### src/rtl/count_sequencer.sv
// count_sequencer: controls an external 4-bit mod-16 counter through a clear/tick interface.
//
// A run is requested with start while idle. The sequencer first clears the counter for one
// cycle, then ticks it up to the latched limit. In one-shot mode it finishes with a single-cycle
// done pulse; in continuous mode it clears the counter on reaching the limit, counts the wrap and
// keeps running until stopped.
//
// Ports:
//   clk      - single clock, all state changes on the rising edge
//   reset    - asynchronous active-low reset
//   start    - request a run (only honoured in IDLE and when stop is low)
//   stop     - abort the current run (highest priority)
//   hold     - freeze counting, terminal detection and wrap while high
//   mode     - 0 = one-shot, 1 = continuous; latched at start
//   limit    - terminal count value; latched at start
//   count    - current value of the controlled counter
//   cnt_clr  - synchronous clear request to the counter (wins over cnt_tick)
//   cnt_tick - increment request to the counter
//   busy     - high while clearing or running
//   done     - registered one-cycle completion / wrap pulse
//   wraps    - saturating number of wraps since the last start

module count_sequencer #(
    parameter int unsigned WRAP_W = 8
) (
    input  logic              clk,
    input  logic              reset,
    input  logic              start,
    input  logic              stop,
    input  logic              hold,
    input  logic              mode,
    input  logic [3:0]        limit,
    input  logic [3:0]        count,
    output logic              cnt_clr,
    output logic              cnt_tick,
    output logic              busy,
    output logic              done,
    output logic [WRAP_W-1:0] wraps
);

    typedef enum logic [1:0] {
        StIdle,
        StClear,
        StRun,
        StDone
    } state_e;

    state_e            state_q, state_d;
    logic [3:0]        lim_q, lim_d;
    logic              mode_q, mode_d;
    logic [WRAP_W-1:0] wraps_q, wraps_d;
    logic              done_q, done_d;

    logic terminal;
    logic wraps_max;

    // An out-of-range count (above lim_q) is simply non-terminal, so the counter keeps ticking
    // and wraps through zero until it meets the limit.
    assign terminal  = (count == lim_q);
    assign wraps_max = &wraps_q;

    always_comb begin
        state_d  = state_q;
        lim_d    = lim_q;
        mode_d   = mode_q;
        wraps_d  = wraps_q;
        done_d   = 1'b0;
        cnt_clr  = 1'b0;
        cnt_tick = 1'b0;
        busy     = 1'b0;

        unique case (state_q)
            StIdle: begin
                if (start && !stop) begin
                    lim_d   = limit;
                    mode_d  = mode;
                    wraps_d = '0;
                    state_d = StClear;
                end
            end
            StClear: begin
                busy    = 1'b1;
                cnt_clr = 1'b1;
                state_d = stop ? StIdle : StRun;
            end
            StRun: begin
                busy = 1'b1;
                // Priority: stop > hold > terminal action > tick.
                if (stop) begin
                    state_d = StIdle;
                end else if (hold) begin
                    // everything frozen
                end else if (terminal) begin
                    done_d = 1'b1;
                    if (mode_q) begin
                        cnt_clr = 1'b1;
                        if (!wraps_max) begin
                            wraps_d = wraps_q + WRAP_W'(1);
                        end
                    end else begin
                        state_d = StDone;
                    end
                end else begin
                    cnt_tick = 1'b1;
                end
            end
            StDone: begin
                // start is deliberately not sampled here
                state_d = StIdle;
            end
            default: begin
                state_d = StIdle;
            end
        endcase
    end

    always_ff @(posedge clk or negedge reset) begin
        if (!reset) begin
            state_q <= StIdle;
            lim_q   <= 4'd0;
            mode_q  <= 1'b0;
            wraps_q <= '0;
            done_q  <= 1'b0;
        end else begin
            state_q <= state_d;
            lim_q   <= lim_d;
            mode_q  <= mode_d;
            wraps_q <= wraps_d;
            done_q  <= done_d;
        end
    end

    assign done  = done_q;
    assign wraps = wraps_q;

endmodule

### config.mk
export PLATFORM = asap7
export DESIGN_NAME = count_sequencer
export DESIGN_NICKNAME = d
export VERILOG_FILES = /design/src/rtl/count_sequencer.sv
export SDC_FILE = /design/constraint.sdc
export NUM_CORES = 1
export LEC_CHECK = 0
export ABC_CLOCK_PERIOD_IN_PS = 450
export BUFFER_PORTS_ARGS = -buffer_cell BUFx2_ASAP7_75t_R
export CORE_MARGIN = 0.5
export CORE_UTILIZATION = 60
export CORNER = TC
export CTS_BUF_LIST = BUFx4_ASAP7_75t_R
export DETAILED_ROUTE_END_ITERATION = 7
export PLACE_DENSITY_LB_ADDON = 0.15
export SYNTH_ARGS = -nofsm -noshare
export SYNTH_HDL_FRONTEND = slang
export SYNTH_SLANG_ARGS = --single-unit
### constraint.sdc
# times in ps, capacitances in fF
create_clock -name clk -period 450 [get_ports clk]
set_clock_uncertainty 15 [all_clocks]
set_input_delay 45 -clock clk [delete_from_list [all_inputs] [get_ports clk]]
set_output_delay 45 -clock clk [all_outputs]
set_load 5 [all_outputs]
==> results of run 1 <==
cell type report:
cell class              instances  area, µm²
multi-input cells              66       7.95
flip-flops and latches         16       6.07
fillers                       111       5.15
repair buffers                 30       2.19
well taps                      36       1.05
inverters                      17      0.744
tie cells                      16      0.700
clock buffers                   3      0.306
sequential cells by signal (all words and copies together), names as in the netlist:
register and cells:
mode_q 1, done 1, wraps 8, lim_q 4
state_q 2
critical path, cell delays in order, from the launching register on:
cell and delay (ps):
DFFASRHQNx1 76, XOR2x2 41, AND4x1 40, AO22x1 26
BUFx2 28
placed cells by master (no fill, tap or decap), types with 4 or more instances in the layout:
master	count
DFFASRHQNx1	16
BUFx2	30
XNOR2x1	4
NOR2x1	8
XOR2x2	5
AND2x2	4
INVx1	17
TIEHIx1	16
AND3x1	6
AO221x2	5
AO21x1	6
power by group through the flow:
stage | sequential, mW | combinational, mW | clock, mW
2_1_floorplan | 0.0363 | 0.0208 | 0
3_3_place_gp | 0.0371 | 0.0249 | 0
3_5_place_dp | 0.0373 | 0.0253 | 0
4_1_cts | 0.0366 | 0.0259 | 0.0244
5_1_grt | 0.0368 | 0.0274 | 0.0258
6_report | 0.0366 | 0.0262 | 0.0243
timing repair:
| action | CTS | global route |
|---|---|---|
| setup buffers | 0 | 0 |
| hold buffers | 4 | 1 |
| endpoints found under the hold margin | 19 | 1 |
through the flow:
step	total power [mW]	hold WS, ps	util, %	worst slack (ps)
floorplan	0.0572	8.84	-	194
global placement	0.0620	40.0	75.9	181
detailed placement	0.0625	40.5	75.9	176
CTS	0.0868	0.00241	78.4	129
global route	0.0901	0.0345	78.7	122
finish	0.0871	-1.00	78.7	128
per-layer routing:
layer	up-vias	GRT usage (%)
M7	-	0
M2	603	20.1
M5	0	2.71
M6	0	0
M4	14	3.83
M1	435	-
M3	74	20.7
logic make-up (layout without fill, tap and decap cells):
kind of cell | Yosys count | in the layout | share of synthesized area (%)
compound gates | 20 | 20 | 19.1
xor+xnor | 9 | 9 | 9.89
buf+inv | 21 | 50 | 7.40
flops | 16 | 16 | 40.0
other cells | 1 | 16 | 0.288
simple gates | 37 | 37 | 23.3
worst max path at each step:
stage                  start  endpoint  slack, ps  depth (start not counted)
finish              lim_q[0]   cnt_clr        128                          4
global route        lim_q[2]  cnt_tick        122                          4
CTS                 lim_q[2]   cnt_clr        129                          4
detailed placement  wraps[0]  wraps[4]        176                          4
global placement    wraps[0]  wraps[1]        181                          4
floorplan           wraps[0]  wraps[4]        194                          5
==> results.py, run 1 <==
metrics = {
    "run_status": {
        "status": "complete, but fails checks",
        "violations": "negative hold slack",
    },
    "floorplan": {
        "std_cell_rows": 18,
        "die_w_um": 6.03,
        "ioPinCount": 26,
        "die-area_um2": 36.3,
        "coreArea_um2": 24.1,
        "start_util_pct": 62.9,
        "die_h_um": 6.03,
    },
    "finish": {
        "syn_to_final_growth_pct": 25.2,
        "drive_gt1_share_pct": 39.9,
        "antenna_cells": 0,
        "num-nets-final": 164,
        "layout.cells.non_filler": 184,
        "finish.instance_area_um2": 19.0,
    },
    "place": {
        "postPlaceCellArea_um2": 18.3,
        "gp_congestion": 0.524,
        "port_buffers": 25,
        "dpl.hpwl_um": 200,
        "place_inst": 176,
    },
    "synth": {
        "synth_area_um2": 15.2,
        "yosysUniqueCellTypes": 29,
        "synth_area_leaders": "DFFASRHQNx1 (40%), AO221x2 (5.3%), XOR2x2 (5.3%)",
        "syn_avg_cell_area_um2": 0.146,
        "synthCells": 104,
        "ys.flop_type": "DFFASRHQNx1",
        "synthTopCellsByCount": "INVx1 (17), DFFASRHQNx1 (16), NOR2x1 (8)",
        "synth-seq-cells": 16,
        "synth_top_area_share_pct": 40.0,
        "yosysTopAreaCell": "DFFASRHQNx1",
        "post-synth-top-count-cell": "INVx1",
        "synth_warnings": 1,
        "async_flop_share_pct": 100,
        "yosysSeqAreaShare_pct": 40.0,
    },
    "timing": {
        "finalHoldViolCount": 8,
        "fin_crit_sh_pct": 71.5,
        "fin_tns_setup_ps": 0,
        "slew_headroom_pct": 75.1,
        "whs_ps": -1.00,
        "rsz0062_at_grt": "false",
        "worst_slew_pin_slew_ps": 79.6,
        "maxSlewViolCount": 0,
        "setup_violations": 0,
        "max_freq_ghz": 3.11,
        "fin_crit_ps": 322,
    },
    "power": {
        "p_leak_nw": 13.1,
        "p_clk_share_pct": 27.9,
        "p_int_mw": 0.0575,
        "p_sw_mw": 0.0296,
        "power_density_nw_per_um2": 4580,
        "ir_drop_mv": 2.39,
        "seqPwrFrac_pct": 42.0,
        "p_sw_share_pct": 34.0,
        "combPwrFrac_pct": 30.1,
    },
    "setup_path": {
        "critPathRequiredTime_ps": 390,
        "cp.arrival_ps": 262,
        "critPathKind": "reg -> out",
        "timing.rr.end": "wraps[2]",
        "ff2ff_setup_slack_ps": 174,
        "endpoint_kind": "output port",
        "reg2reg_depth": 4,
        "reg2reg_from": "wraps[0]",
        "startpoint_type": "flip-flop",
        "cp_max_fo": 4,
    },
    "routing": {
        "avgRoutedWirePerCell_um": 1.42,
        "firstDrtPassIters": 4,
        "route.vias.total": 1126,
        "wl_m4_um": 20,
        "wirelength_um": 261,
        "via_per_inst": 6.12,
        "ant_nets": 0,
        "wl_m2_um": 91,
        "highest_layer": "M5",
        "wl_m3_um": 141,
        "drt_iter0_drc": 43,
        "post-route-drc-count": 0,
    },
    "clock_network": {
        "cts_made_buffers": 3,
        "h-tree-depth": 1,
        "clockBufferDepth": 2,
        "cts_tree": "built",
        "cts.sinks": 16,
        "ctsRootBufferMaster": "BUFx4",
        "insertion_delay_ps": 50,
        "cts_resized": 0,
        "cts.clk_slew.worst_paths_ps": 19,
    },
    "global_route": {
        "track_usage_pct": 9.67,
        "grt_pass1_wl_um": 432,
        "grt_pass1_vias": 1057,
        "grt-ovfl-total": 0,
        "grt_max_degree": 17,
    },
    "run": {
        "drv.max_cap_violation_count": 0,
    },
    "hold_path": {
        "hold_class": "in -> async",
    },
}
Note: power is estimated with default switching activity, not from simulation.
==> inputs of run 2 (changes only) <==
--- a/config.mk
+++ b/config.mk
@@ -5,10 +5,11 @@
 export SDC_FILE = /design/constraint.sdc
 export NUM_CORES = 1
 export LEC_CHECK = 0
-export ABC_CLOCK_PERIOD_IN_PS = 450
+export ABC_AREA = 1
+export ABC_CLOCK_PERIOD_IN_PS = 340
 export BUFFER_PORTS_ARGS = -buffer_cell BUFx2_ASAP7_75t_R
 export CORE_MARGIN = 0.5
-export CORE_UTILIZATION = 60
+export CORE_UTILIZATION = 57
 export CORNER = TC
 export CTS_BUF_LIST = BUFx4_ASAP7_75t_R
 export DETAILED_ROUTE_END_ITERATION = 7
==> constraint.sdc (replaced) <==
# times in ps, capacitances in fF
create_clock -name clk -period 340 [get_ports clk]
set_clock_uncertainty 15 [all_clocks]
set_input_delay 34 -clock clk [delete_from_list [all_inputs] [get_ports clk]]
set_output_delay 34 -clock clk [all_outputs]
set_load 5 [all_outputs]
==> results.py, run 2 <==
metrics = {
    "run_status": {
        "status": "complete, no violations",
    },
    "routing": {
        "firstDrtPassIters": 3,
        "wirelength_um": 270,
        "route.vias.total": 1168,
        "drt_iter0_drc": 32,
        "post-route-drc-count": 0,
        "avgRoutedWirePerCell_um": 1.23,
        "ant_nets": 0,
        "via_per_inst": 5.33,
    },
    "timing": {
        "fin_crit_ps": 307,
        "whs_ps": 0.822,
        "setup_violations": 0,
        "fin_crit_sh_pct": 90.3,
        "worst_slew_pin_slew_ps": 90.6,
        "max_freq_ghz": 3.26,
        "slew_headroom_pct": 71.7,
        "fin_tns_setup_ps": 0,
        "rsz0062_at_grt": "false",
        "maxSlewViolCount": 0,
        "finalHoldViolCount": 0,
    },
    "finish": {
        "final_common_cell": "BUFx2",
        "syn_to_final_growth_pct": 26.7,
        "antenna_cells": 0,
        "num-nets-final": 194,
        "mostFrequentLayoutCells": "BUFx2 (32), NAND2x1 (24), NOR2x1 (19)",
        "drive_gt1_share_pct": 36.3,
        "largest_reg_flops": 8,
        "finish.instance_area_um2": 21.5,
    },
    "synth": {
        "syn_avg_cell_area_um2": 0.132,
        "synth_warnings": 1,
        "yosysUniqueCellTypes": 23,
        "synthTopCellsByCount": "NAND2x1 (24), NOR2x1 (19), DFFASRHQNx1 (16)",
        "synth_area_um2": 17.0,
        "synth_top_area_share_pct": 35.8,
        "synth_area_leaders": "DFFASRHQNx1 (36%), NAND2x1 (12%), NOR2x1 (9.8%)",
        "post-synth-top-count-cell": "NAND2x1",
        "yosysTopAreaCell": "DFFASRHQNx1",
        "ys.flop_type": "DFFASRHQNx1",
        "synthCells": 128,
        "yosysSeqAreaShare_pct": 35.8,
        "synth-seq-cells": 16,
        "async_flop_share_pct": 100,
    },
    "setup_path": {
        "critPathRequiredTime_ps": 291,
        "critPathKind": "reg -> out",
        "max_stage_delay_ps": 74,
        "cp.arrival_ps": 258,
        "crit_chain": "XOR2x2 -> NAND2x1 -> NOR2x1 -> AO21x1 -> BUFx2",
        "crit_path_top_delay_cell": "DFFASRHQNx1",
        "startpoint_type": "flip-flop",
        "cp_max_fo": 3,
        "path_depth": 5,
        "cp_num_buf_inv": 1,
        "ff2ff_setup_slack_ps": 53,
        "timing.rr.end": "wraps[1]",
        "reg2reg_depth": 7,
        "crit_family": "flip-flops",
        "reg2reg_from": "state_q[0]",
        "endpoint_kind": "output port",
    },
    "global_route": {
        "track_usage_pct": 8.92,
        "grt_pass1_wl_um": 479,
        "grt-ovfl-total": 0,
        "grt_max_degree": 17,
        "grt_pass1_vias": 1184,
    },
    "power": {
        "fin_total_pwr_mw": 0.156,
        "power_density_nw_per_um2": 7270,
        "p_leak_nw": 14.6,
        "ir_drop_mv": 4.46,
    },
    "clock_network": {
        "h-tree-depth": 1,
        "clockBufferDepth": 2,
        "cts.clk_slew.worst_paths_ps": 20,
        "ctsRootBufferMaster": "BUFx4",
        "cts.sinks": 16,
        "cts_tree": "built",
        "cts_made_buffers": 3,
        "insertion_delay_ps": 51,
        "postCtsSetupBuffers": 0,
    },
    "hold_path": {
        "hold_class": "in -> async",
    },
    "run": {
        "drv.max_cap_violation_count": 0,
    },
    "floorplan": {
        "die_w_um": 6.45,
        "std_cell_rows": 20,
        "die_h_um": 6.45,
        "die-area_um2": 41.7,
        "coreArea_um2": 29.2,
        "ioPinCount": 26,
        "start_util_pct": 58.2,
    },
    "place": {
        "port_buffers": 25,
        "gp_congestion": 0.518,
        "postPlaceCellArea_um2": 20.6,
        "dpl.hpwl_um": 220,
    },
}
## run 2: where the power goes
part | total [mW] | internal (mW) | switching [mW]
clock network | 0.0356 | 0.0167 | 0.0188
logic | 0.0634 | 0.0282 | 0.0351
registers | 0.0571 | 0.0483 | 0.00879
## run 2: per-layer routing
layer	wire length, µm	GRT usage, %
M2	94	18.9
M3	146	19.2
M4	19	1.82
M5	10	3.64
M6	0	0
M7	0	0
## run 2: how the worst max path moves through the flow
stage / start / endpoint / slack, ps
after floorplan: state_q[0] / wraps[0] / 70
after global placement: state_q[0] / wraps[1] / 56
after detailed placement: state_q[0] / wraps[1] / 53
after CTS: state_q[1] / cnt_clr / 32
after global routing: state_q[1] / cnt_clr / 26
final: lim_q[2] / cnt_clr / 33
## run 2: cells by family (layout without fill, tap and decap cells)
logic type / after synthesis / after routing / share of synthesized area (%)
other: 1 / 16 / 0.258
flip-flops: 16 / 16 / 35.8
buffers and inverters: 18 / 54 / 5.42
XOR/XNOR: 9 / 9 / 8.51
AO/OA/AOI/OAI: 18 / 18 / 10.9
AND/OR/NAND/NOR: 66 / 66 / 39.1
## run 2: timing repair
action / 4_1_cts / 5_1_grt
hold endpoints to repair: 21 / 0
resized for setup: 0 / 0
hold buffers: 7 / 0
## run 2: area by class of cell
cell class	instances	area [µm²]
tie	16	0.700
timing repair buffer	33	2.42
inverter	17	0.831
multi-input combinational	93	9.93
clock inverter	1	0.0583
fill	170	7.68
sequential	16	6.07
clock buffer	3	0.306
tap	40	1.17
## run 2: tightest hold or removal path: stages
cell and delay [ps]:
BUFx2 13, BUFx2 15, BUFx2 39
## run 2: metrics by stage
stage	util [%]	std cells	setup slack (ps)
detailed placement	70.7	208	52.7
floorplan	-	143	69.6
finish	73.7	219	33.1
global route	73.7	219	26.2
global placement	70.7	208	56.2
CTS	73.7	219	32.2
==> inputs of run 3 (changes only) <==
--- a/config.mk
+++ b/config.mk
@@ -8,7 +8,8 @@
 export ABC_AREA = 1
 export ABC_CLOCK_PERIOD_IN_PS = 340
 export BUFFER_PORTS_ARGS = -buffer_cell BUFx2_ASAP7_75t_R
-export CORE_MARGIN = 0.5
+export CORE_ASPECT_RATIO = 0.9
+export CORE_MARGIN = 2.5
 export CORE_UTILIZATION = 57
 export CORNER = TC
 export CTS_BUF_LIST = BUFx4_ASAP7_75t_R
==> results.py, run 3 (same netlist as run 2, synthesis figures left out) <==
metrics = {
    "place": {
        "pre_cts_slack_ps": 49.8,
        "postPlaceCellArea_um2": 20.5,
        "port_buffers": 25,
        "dpl.hpwl_um": 272,
        "gp_congestion": 0.483,
        "place_inst": 204,
    },
    "hold_path": {
        "hold_class": "in -> async",
    },
    "setup_path": {
        "critPathRequiredTime_ps": 291,
        "crit_chain": "INVx2 -> NAND2x2 -> NOR3x1 -> AO21x1 -> BUFx2",
        "cp_max_fo": 6,
        "ff2ff_setup_slack_ps": 50,
        "critPathKind": "reg -> out",
        "startpoint_type": "flip-flop",
        "reg2reg_from": "state_q[0]",
        "endpoint_kind": "output port",
        "crit_path_top_delay_cell": "DFFASRHQNx1",
        "reg2reg_depth": 7,
        "max_stage_delay_ps": 75,
        "timing.rr.end": "wraps[1]",
        "cp.arrival_ps": 256,
    },
    "finish": {
        "layout.cells.non_filler": 214,
        "antenna_cells": 0,
        "num-nets-final": 194,
        "finish.instance_area_um2": 21.3,
        "mostFrequentLayoutCells": "BUFx2 (32), NAND2x1 (24), NOR2x1 (19)",
        "syn_to_final_growth_pct": 25.6,
        "drive_gt1_share_pct": 36.0,
        "final_common_cell": "BUFx2",
        "largest_reg_flops": 8,
        "utilization_pct": 77.3,
        "nFillCells": 156,
    },
    "routing": {
        "wirelength_um": 329,
        "firstDrtPassIters": 3,
        "via_per_inst": 5.57,
        "route.vias.total": 1191,
        "wl_m2_um": 108,
        "wl_m4_um": 33,
        "wl_m3_um": 166,
        "drt_iter0_drc": 31,
        "avgRoutedWirePerCell_um": 1.54,
        "post-route-drc-count": 0,
        "ant_nets": 0,
    },
    "clock_network": {
        "cts_tree": "built",
        "postCtsSetupBuffers": 0,
        "ctsRootBufferMaster": "BUFx4",
        "cts.sinks": 16,
        "cts.clk_slew.worst_paths_ps": 19,
        "cts_resized": 0,
        "hold_buffers": 7,
        "insertion_delay_ps": 50,
        "cts_made_buffers": 3,
        "clockBufferDepth": 2,
        "h-tree-depth": 1,
    },
    "power": {
        "fin_total_pwr_mw": 0.154,
        "power_density_nw_per_um2": 7240,
        "combPwrFrac_pct": 41.3,
        "p_clk_share_pct": 21.7,
        "p_sw_share_pct": 39.9,
        "seqPwrFrac_pct": 37.0,
        "p_int_mw": 0.0927,
        "p_leak_nw": 14.5,
        "p_sw_mw": 0.0616,
        "ir_drop_mv": 4.11,
    },
    "floorplan": {
        "ioPinCount": 26,
        "std_cell_rows": 18,
        "coreArea_um2": 27.6,
        "die_w_um": 10.7,
        "die_h_um": 10.2,
        "start_util_pct": 61.5,
        "die-area_um2": 109,
    },
    "timing": {
        "whs_ps": 3.37,
        "fin_crit_ps": 305,
        "rsz0062_at_grt": "false",
        "slew_headroom_pct": 71.7,
        "max_freq_ghz": 3.28,
        "finalHoldViolCount": 0,
        "worst_slew_pin_slew_ps": 90.5,
        "maxSlewViolCount": 0,
        "fin_crit_sh_pct": 89.6,
        "layout_setup_ws_ps": 35.3,
        "fin_tns_setup_ps": 0,
        "setup_violations": 0,
    },
    "global_route": {
        "track_usage_pct": 3.81,
        "grt_max_degree": 17,
        "grt_pass1_vias": 1185,
        "grt_pass1_wl_um": 535,
        "grt-ovfl-total": 0,
    },
    "run": {
        "drv.max_cap_violation_count": 0,
    },
    "run_status": {
        "status": "complete, no violations",
    },
}
## run 3: worst max-delay path by stage
stage	start	endpoint	depth (start not counted)
after CTS	state_q[1]	cnt_clr	5
after floorplan	state_q[0]	wraps[0]	7
after global placement	state_q[0]	wraps[3]	7
after global routing	state_q[1]	cnt_clr	5
after detailed placement	state_q[0]	wraps[1]	7
final	state_q[1]	cnt_clr	5
## run 3: area by class of cell
type	instances	area [µm²]	share of cell area [%]
clock buffers	3	0.306	1.44
inverters	17	0.831	3.90
multi-input cells	93	9.93	46.6
flip-flops and latches	16	6.07	28.5
well taps	36	1.05	4.93
tie cells	16	0.700	3.29
repair buffers	33	2.42	11.4
## run 3: power by group through the flow
stage / Sequential [mW] / Combinational (mW) / Clock [mW]
2_1_floorplan: 0.0574 / 0.0512 / 0
3_3_place_gp: 0.0580 / 0.0619 / 0
3_5_place_dp: 0.0582 / 0.0627 / 0
4_1_cts: 0.0572 / 0.0642 / 0.0336
5_1_grt: 0.0577 / 0.0665 / 0.0351
6_report: 0.0571 / 0.0637 / 0.0335
## run 3: worst max-delay path: cells and delay by family, from the launching register on
| kind | cells | cell delay, ps |
|---|---|---|
| compound gates | 1 | 26 |
| buf+inv | 2 | 48 |
| flops | 1 | 75 |
| simple gates | 2 | 55 |
## run 3: routing by layer
metal	up-vias	share of wire [%]	track usage [%]
M2	621	33	7.27
M7	-	0	0
M3	68	50	7.67
M6	0	0	0
M1	481	-	-
M4	21	10	1.91
M5	0	6.1	1.79
